File: src/rtl/alarm_bank_reg.sv
// rtl/alarm_bank_reg.sv - multi-slot BCD alarm register with per-minute match and latched hit
// Optional snooze support is built only when ALARM_SNOOZE_EN is defined.
module alarm_bank_reg #(
  parameter int NUM_ALARMS = 4,
  parameter int SLOT_W     = 2,
  parameter int SNOOZE_MIN = 5
) (
  input  logic                  clock,
  input  logic                  reset,
  input  logic [3:0]            new_alarm_ms_hr,
  input  logic [3:0]            new_alarm_ls_hr,
  input  logic [3:0]            new_alarm_ms_min,
  input  logic [3:0]            new_alarm_ls_min,
  input  logic                  load_new_alarm,
  input  logic [SLOT_W-1:0]     load_slot,
  input  logic                  clear_alarm,
  input  logic [SLOT_W-1:0]     rd_slot,
  input  logic [3:0]            current_time_ms_hr,
  input  logic [3:0]            current_time_ls_hr,
  input  logic [3:0]            current_time_ms_min,
  input  logic [3:0]            current_time_ls_min,
  input  logic                  minute_tick,
  input  logic                  stop_alarm,
  input  logic                  snooze,
  output logic [3:0]            alarm_time_ms_hr,
  output logic [3:0]            alarm_time_ls_hr,
  output logic [3:0]            alarm_time_ms_min,
  output logic [3:0]            alarm_time_ls_min,
  output logic [NUM_ALARMS-1:0] alarm_en_vec,
  output logic                  load_err,
  output logic                  alarm_hit,
  output logic [SLOT_W-1:0]     alarm_src
);

  logic [15:0]           r_digits [NUM_ALARMS];
  logic [NUM_ALARMS-1:0] r_en;
  logic [15:0]           r_rd;
  logic                  r_load_err;
  logic                  r_hit;
  logic [SLOT_W-1:0]     r_src;

  logic [15:0]           w_new;
  logic [15:0]           w_cur;
  logic                  w_valid;
  logic                  w_slot_ok;
  logic                  w_rd_ok;
  logic                  w_err;
  logic                  w_any;
  logic [SLOT_W-1:0]     w_first;
  logic [15:0]           w_eff [NUM_ALARMS];

  assign w_new = {new_alarm_ms_hr, new_alarm_ls_hr, new_alarm_ms_min, new_alarm_ls_min};
  assign w_cur = {current_time_ms_hr, current_time_ls_hr, current_time_ms_min, current_time_ls_min};

  assign w_valid = (new_alarm_ms_hr <= 4'd2) && (new_alarm_ms_min <= 4'd5) &&
                   (new_alarm_ls_min <= 4'd9) &&
                   ((new_alarm_ms_hr == 4'd2) ? (new_alarm_ls_hr <= 4'd3) : (new_alarm_ls_hr <= 4'd9));

  assign w_slot_ok = int'(load_slot) < NUM_ALARMS;
  assign w_rd_ok   = int'(rd_slot) < NUM_ALARMS;
  // Clear beats load, so an invalid time paired with a clear is not an error.
  assign w_err = (load_new_alarm || clear_alarm) &&
                 (!w_slot_ok || (load_new_alarm && !clear_alarm && !w_valid));

`ifdef ALARM_SNOOZE_EN
  typedef enum logic {ARMED, SNOOZED} slot_state_t;

  slot_state_t r_state     [NUM_ALARMS];
  slot_state_t w_state_nxt [NUM_ALARMS];
  logic [15:0] r_target    [NUM_ALARMS];
  logic [15:0] w_snz_time;

  function automatic logic [15:0] add_minutes(input logic [15:0] t);
    int m;
    int h;
    m = int'(t[7:4]) * 10 + int'(t[3:0]) + SNOOZE_MIN;
    h = int'(t[15:12]) * 10 + int'(t[11:8]);
    if (m >= 60) begin
      m = m - 60;
      h = h + 1;
    end
    if (h >= 24) h = h - 24;
    return {4'(h / 10), 4'(h % 10), 4'(m / 10), 4'(m % 10)};
  endfunction

  assign w_snz_time = add_minutes(w_cur);

  always_comb begin
    w_state_nxt = r_state;
    if (stop_alarm) w_state_nxt[r_src] = ARMED;
    else if (snooze && r_hit) w_state_nxt[r_src] = SNOOZED;
    if (w_slot_ok && (clear_alarm || (load_new_alarm && w_valid))) w_state_nxt[load_slot] = ARMED;
  end

  always_ff @(posedge clock or posedge reset) begin
    if (reset) begin
      for (int i = 0; i < NUM_ALARMS; i++) begin
        r_state[i]  <= ARMED;
        r_target[i] <= '0;
      end
    end else begin
      r_state <= w_state_nxt;
      if (snooze && r_hit && !stop_alarm) r_target[r_src] <= w_snz_time;
    end
  end

  always_comb begin
    for (int i = 0; i < NUM_ALARMS; i++)
      w_eff[i] = (r_state[i] == SNOOZED) ? r_target[i] : r_digits[i];
  end
`else
  always_comb begin
    for (int i = 0; i < NUM_ALARMS; i++) w_eff[i] = r_digits[i];
  end
`endif

  // Descending scan leaves the lowest matching index in w_first.
  always_comb begin
    w_any   = 1'b0;
    w_first = '0;
    for (int i = NUM_ALARMS - 1; i >= 0; i--) begin
      if (r_en[i] && (w_eff[i] == w_cur)) begin
        w_any   = 1'b1;
        w_first = SLOT_W'(i);
      end
    end
  end

  always_ff @(posedge clock or posedge reset) begin
    if (reset) begin
      for (int i = 0; i < NUM_ALARMS; i++) r_digits[i] <= '0;
      r_en       <= '0;
      r_rd       <= '0;
      r_load_err <= 1'b0;
      r_hit      <= 1'b0;
      r_src      <= '0;
    end else begin
      r_load_err <= w_err;
      if (w_slot_ok && clear_alarm) begin
        r_en[load_slot] <= 1'b0;
      end else if (w_slot_ok && load_new_alarm && w_valid) begin
        r_digits[load_slot] <= w_new;
        r_en[load_slot]     <= 1'b1;
      end
      r_rd <= w_rd_ok ? r_digits[rd_slot] : 16'h0000;
      if (stop_alarm) begin
        r_hit <= 1'b0;
`ifdef ALARM_SNOOZE_EN
      end else if (snooze && r_hit) begin
        r_hit <= 1'b0;
`endif
      end else if (!r_hit && minute_tick && w_any) begin
        r_hit <= 1'b1;
        r_src <= w_first;
      end
    end
  end

  assign {alarm_time_ms_hr, alarm_time_ls_hr, alarm_time_ms_min, alarm_time_ls_min} = r_rd;
  assign alarm_en_vec = r_en;
  assign load_err     = r_load_err;
  assign alarm_hit    = r_hit;
  assign alarm_src    = r_src;

endmodule

File: config.mk
export PLATFORM = ihp-sg13g2
export DESIGN_NAME = alarm_bank_reg
export DESIGN_NICKNAME = d
export VERILOG_FILES = /design/src/rtl/alarm_bank_reg.sv
export SDC_FILE = /design/constraint.sdc
export NUM_CORES = 1
export LEC_CHECK = 0
export ABC_AREA = 1
export BUFFER_PORTS_ARGS = -buffer_cell sg13g2_buf_1
export CORE_AREA = 18 18 150 153
export CTS_BUF_LIST = sg13g2_buf_16
export CTS_CLUSTER_DIAMETER = 50
export DETAILED_ROUTE_END_ITERATION = 10
export DIE_AREA = 0 0 168 171
export PLACE_DENSITY_LB_ADDON = 0.1
export SETUP_SLACK_MARGIN = 0.5
export SLEW_MARGIN = 10
export SYNTH_ARGS = -nofsm -noshare
export SYNTH_HDL_FRONTEND = slang
export SYNTH_SLANG_ARGS = --single-unit
export TNS_END_PERCENT = 100
File: constraint.sdc
create_clock -name clock -period 4.9 [get_ports clock]
set_clock_uncertainty 0.05 [all_clocks]
set_input_delay 0.245 -clock clock [delete_from_list [all_inputs] [get_ports clock]]
set_output_delay 0.245 -clock clock [all_outputs]
set_load 0.005 [all_outputs]
==> results of run 1 <==
power breakdown:
group	internal [µW]	switching [µW]	total (µW)
sequential	998	17.1	1020
combinational	40.5	70.1	111
clock	505	224	729
layout make-up:
cell class	instances	area, µm²
clock buffers	17	771
flip-flops and latches	88	4310
repair buffers	104	755
multi-input cells	433	3640
inverters	61	361
fillers	1025	7520
clock inverters	8	43.5
worst max-delay path, stage by stage:
cell and delay (ps):
buf_1 80, o21ai_1 130, nand3_1 170, a21oi_2 140
nand3_1 180, inv_2 90, nand2_2 150, buf_1 200
buf_1 160, buf_1 150, o21ai_1 100
logic make-up (layout without fill, tap and decap cells):
group           count (synthesis)  count (layout)  share of synthesized area (%)
flops                          88              88                           48.9
xor+xnor                       16              16                           2.63
simple gates                  289             289                           24.9
compound gates                128             128                           13.7
buf+inv                        86             190                           9.87
sequential cells by signal (all words and copies together) (netlist names):
| signal | cells |
|---|---|
| r_digits | 64 |
| r_rd | 16 |
| alarm_en_vec | 4 |
| alarm_src | 2 |
| alarm_hit | 1 |
| load_err | 1 |
stage by stage:
step	setup WS, ps	cells	power (µW)	util, %
final	3140	711	1860	56.8
after CTS	3110	711	1870	56.8
after detailed placement	2890	686	1130	52.1
after floorplan	2880	607	1090	-
after global placement	2910	686	1130	52.1
after global routing	2920	711	1910	56.8
per-layer routing:
layer | GRT usage [%] | up-vias | wire length (µm)
Metal1 | - | 2201 | -
Metal2 | 22.4 | 1937 | 9280
Metal3 | 14.2 | 90 | 8400
Metal4 | 0 | 2 | 578
Metal5 | 0 | - | 4
worst max path at each step:
stage | start | to | slack [ps] | cells after the start
after floorplan | reset | alarm_en_vec[0] | 2880 | 1
after global placement | new_alarm_ls_min[1] | r_digits[18] | 2910 | 11
after detailed placement | new_alarm_ls_min[1] | r_digits[19] | 2890 | 11
after CTS | new_alarm_ls_min[1] | r_digits[22] | 3110 | 11
after global routing | new_alarm_ls_min[1] | r_digits[22] | 2920 | 11
final | new_alarm_ls_min[1] | r_digits[22] | 3140 | 11
cells in the final DEF, fill, tap and decap left out:
| master | n |
|---|---|
| nand2_1 | 191 |
| buf_1 | 104 |
| dfrbpq_1 | 88 |
| o21ai_1 | 67 |
| inv_1 | 57 |
| nor2_1 | 50 |
| a21oi_1 | 39 |
| a22oi_1 | 18 |
| buf_16 | 17 |
| xor2_1 | 16 |
| nand2b_1 | 14 |
| nor2b_1 | 12 |
| inv_2 | 10 |
| nand3_1 | 9 |
| nor3_1 | 8 |
| nand2_2 | 3 |
| a21o_1 | 3 |
| inv_4 | 2 |
| nor3_2 | 1 |
| a21oi_2 | 1 |
| nor2_2 | 1 |
==> metrics.md, run 1 <==
| Metric | Value |
|---|---|
| Status | complete, but fails checks |
| Failing checks | fanout limit |
| Die area | 28700 µm² |
| Worst VDD drop | 3.19 mV |
| Syn Area/Cell | 14.5 µm² |
| Hold Path Depth | 3 |
| DRT Wirelength | 18300 µm |
| # Taps | 0 |
| Pwr Density | 188 nW/µm² |
| Synth-to-layout area growth | 12.0% |
| Final Max Tran Viols | 0 |
| GPL Wtd Cong | 0.510 |
| Rows | 35 |
| Most frequent cells after synthesis | 191 x nand2_1, 88 x dfrbpq_1, 67 x o21ai_1 |
| Crit path time final | 1760 ps |
| Largest net degree at the start of global routing | 17 |
| Root buf cell | buf_16 |
| ANT cells | 0 |
| Synth unique cells | 24 |
| Crit path arrival time | 1790 ps |
| Post-DRT Antenna Nets | 0 |
| Worst path required time | 4930 ps |
| Number of global-route vias before repair | 4227 |
| WHS | 149 ps |
| Slew @ Worst Pin | 225 ps |
| IO buf count | 65 |
| Cell count after synthesis | 607 |
| Final setup violation count | 0 |
| Netlist Area Pre-Place | 8820 µm² |
| Final Cycle Share | 36.0% |
| Slew HR | 91.0% |
| Yosys warnings | 1 |
| CTS tree | done |
| Share of post-route cells with drive strength above 1 | 4.92% |
| WL/cell | 25.7 µm |
| Final Hold Viols | 0 |
| Post-route cell area | 9880 µm² |
| Leading area contributor after synthesis | dfrbpq_1 |
| RR Endpoint | alarm_src[0] |
| Top post-synthesis cells by area | dfrbpq_1 49%, nand2_1 16%, o21ai_1 6.9% |
| Worst Reg-to-Reg Cells | 12 |
| Critical Path Source Type | input pin |
| Count leader, synth | nand2_1 |
| First-pass GRT wire length | 28500 µm |
| Post-synth top area share | 48.9% |
| Worst min path class | in2reg |
| Max-fanout violation count | 1 |
| Post-CTS setup buffer count | 0 |
| Clock Sinks | 88 |
| Crit end category | flip-flop |
| I/O Pins | 67 |
| Flops & latches, synth | 88 |
| Max-cap viol count | 0 |
| Critical path type | in2reg |
| Worst reg2reg setup slack | 3620 ps |
| Hold path endpoint | load_err |
| Post-layout nets | 748 |
| Die Wd | 168 µm |
| Starting Density | 50.7% |
| Max Freq | 0.568 GHz |
| Syn_nets | 650 |
| Height of the die | 171 µm |
| First-pass DRT Iterations | 4 |
| RR Startpoint | r_digits[52] |
| DRT iter0 DRCs | 182 |
| DR vias | 4230 |
| Crit Path Max Fanout | 7 |
| Sequential cell area fraction in the yosys report | 48.9% |
| Total congestion overflow | 0 |
| TritonCTS Buffers | 17 |
| DP Area | 9070 µm² |
| Most used DFF post-synth | dfrbpq_1 |
| RSZ-0062 raised after global routing | no |
| Antenna violations before repair | 0 |
| Total GRT Usage | 8.89% |
| Core Region | 17400 µm² |
| Clock Pin Slew Worst Setup and Hold Paths | 20 ps |
| Hold_buf cts | 0 |
| Hpwl dp | 14800 µm |
| Via density | 5.95 |
| Skew-Pair Late Insertion Delay | 210 ps |
| CTS Buffer Depth | 2 |
| Post-CTS sizing | 0 |
| Setup TNS | 0 ps |
| # DRC | 0 |
| Static leakage | 0.511 µW |
| Htree depth | 4 |
| Worst hold start | load_new_alarm |
No activity file was read; power rests on OpenSTA's default activity.
==> inputs of run 2 (changes only) <==
- clock period: 4.9 -> 1.7 ns (I/O delays scaled with it)
==> run 2 against run 1 <==
- the flow still finishes with violations (fanout limit)
- final cell count increased by 5.3%
- flip-flop and latch count unchanged
- power increased to 2.9 times the previous value
- register-to-register slack got worse by 3100 ps
- non-clock buffer count increased by 38
- largest power group unchanged
==> metrics.md, run 2 (synthesis results as in run 1) <==
| Metric | Value |
|---|---|
| Status | complete, but fails checks |
| Failing checks | fanout limit |
| Max Freq | 0.816 GHz |
| Crit Path Max Fanout | 3 (-4) |
| Antenna violations before repair | 0 (unchanged) |
| Post-DRT Antenna Nets | 0 (unchanged) |
| Pwr Density | 487 nW/µm² (+160%) |
| ANT cells | 0 (unchanged) |
| DR vias | 4494 (+6.2%) |
| Core Region | 17400 µm² (unchanged) |
| Final setup margin | 475 ps (-2660 ps) |
| Worst VDD drop | 10.6 mV (+230%) |
| Total congestion overflow | 0 (unchanged) |
| Number of flip-flops under the largest register name | 64 (unchanged) |
| Height of the die | 171 µm (unchanged) |
| Worst min path class | in2reg |
| Setup TNS | 0 ps (unchanged) |
| Clock Pin Slew Worst Setup and Hold Paths | 20 ps (about the same) |
| DRT Wirelength | 20100 µm (+10%) |
| Max-fanout violation count | 1 (unchanged) |
| Rows | 35 (unchanged) |
| Slew @ Worst Pin | 249 ps (+24.3 ps) |
| Die Wd | 168 µm (unchanged) |
| Critical path type | in2reg |
| Synth-to-layout area growth | 25.8% |
| Root buf cell | buf_16 |
| RSZ-0062 raised after global routing | yes |
| Highest metal used | Metal5 |
| I/O Pins | 67 (unchanged) |
| WL/cell | 26.9 µm (+4.6%) |
| Crit end category | flip-flop |
| Critical Path Source Type | input pin |
| Fin util | 63.8% (+7.0 points) |
| Worst path required time | 1730 ps (-3200 ps) |
| Htree depth | 4 (unchanged) |
| IO buf count | 65 (unchanged) |
| First-pass DRT Iterations | 5 (+1) |
| Largest net degree at the start of global routing | 17 (unchanged) |
| Overall power | 5410 µW (+190%) |
| Slew HR | 90.1% (-0.97 points) |
| Final Max Tran Viols | 0 (unchanged) |
| Final Hold Viols | 0 (unchanged) |
| Skew-Pair Late Insertion Delay | 220 ps (about the same) |
| Starting Density | 50.7% (unchanged) |
| Total GRT Usage | 9.57% (+0.68 points) |
| Crit path time final | 1230 ps |
| CTS tree | done |
| CTS Buffer Depth | 2 (unchanged) |
| Clock Sinks | 88 (unchanged) |
| Most common cell after layout, fill and taps aside | nand2_1 |
| Setup WS pre-CTS | 94.9 ps (-2800 ps) |
| Crit path arrival time | 1250 ps (-540 ps) |
| TritonCTS Buffers | 17 (unchanged) |
| # Taps | 0 (unchanged) |
| WL Metal2 | 10600 µm (+14%) |
| # DRC | 0 (unchanged) |
| Hpwl dp | 15500 µm (+4.8%) |
| Die area | 28700 µm² (unchanged) |
| Share of post-route cells with drive strength above 1 | 14.8% (+9.9 points) |
| DRT iter0 DRCs | 273 (+50%) |
| Static leakage | 0.473 µW (-7.5%) |
| Via density | 6.00 (+0.85%) |
| Most frequent cells in the layout | 169 x nand2_1, 101 x buf_1, 80 x dfrbpq_1 |
| Max-cap viol count | 0 (unchanged) |
| DR WL Metal4 | 831 µm (+44%) |
| Final setup violation count | 0 (unchanged) |
| Post-layout nets | 786 (+5.1%) |
| Number of global-route vias before repair | 4407 (+4.3%) |
| WL Metal3 | 8720 µm (+3.9%) |
| Final Cycle Share | 72.1% |
| Top reg by flops | r_digits |
| GPL Wtd Cong | 0.513 (+0.61%) |
| First-pass GRT wire length | 30300 µm (+6.5%) |
[run 2: cell count changes in the layout (fill, tap and decap cells not counted), moves of 4 or more]
cell	previous run	this run
buf_16	17	29
buf_2	0	4
buf_8	0	15
dfrbpq_1	88	80
dfrbpq_2	0	8
dlygate4sd3_1	0	9
nand2_1	191	169
nand2_2	3	25
nor2_1	50	42
nor2_2	1	9
[run 2: critical path, cell delays in order]
cell     delay (ps)
buf_16           60
o21ai_1         110
nand3_1         180
a21oi_2         130
nand3_1         160
buf_1           110
buf_1            60
buf_1            60
buf_2            70
buf_1            70
buf_1            70
o21ai_1          80
[run 2: area by class of cell]
class / instances / area [µm²]
Clock buffer: 17 / 771
Multi-Input combinational cell: 433 / 3770
Sequential cell: 88 / 4330
Timing Repair Buffer: 142 / 1830
Fill cell: 902 / 6300
Inverter: 61 / 367
Clock inverter: 8 / 43.5
[run 2: stage by stage]
step / instances / hold WS, ps / instance area, µm²
finish: 749 / 15.9 / 11100
global route: 749 / 18.2 / 11100
CTS: 747 / 7.98 / 10500
detailed placement: 697 / 203 / 9200
global placement: 697 / 200 / 9200
floorplan: 607 / 93.7 / 8830
[run 2: power breakdown]
part,internal (µW),total (µW),switching (µW)
registers,2880,2930,54.2
logic,143,357,214
clock network,1460,2120,666
total,4480,5410,934
[run 2: path summary, 6_finish.rpt]
| path | slack [ps] | cells past startpoint | from | end |
|---|---|---|---|---|
| hold reg to reg | 240 | 2 | r_digits[31] | r_digits[31] |
| setup / recovery | 470 | 12 | new_alarm_ls_min[1] | alarm_en_vec[3] |
| setup reg to reg | 500 | 12 | r_digits[62] | alarm_src[0] |
| hold / removal | 20 | 3 | new_alarm_ls_hr[1] | r_digits[9] |
| max in group asynchronous | 890 | 4 | reset | r_digits[27] |
| min in group asynchronous | 120 | 2 | reset | r_digits[19] |
[run 2: what timing repair did]
item                                   in CTS  in global routing
hold buffers                                9                  0
resized for setup                          21                 83
pin swaps                                   8                 15
setup endpoints to repair                  64                 64
setup buffers                              16                  2
endpoints found under the hold margin       8                  0
[run 2: per-layer routing]
metal | GRT usage, % | vias up
Metal1 | - | 2288
Metal2 | 24.4 | 2075
Metal3 | 14.8 | 129
Metal4 | 0.342 | 2
Metal5 | 0 | -
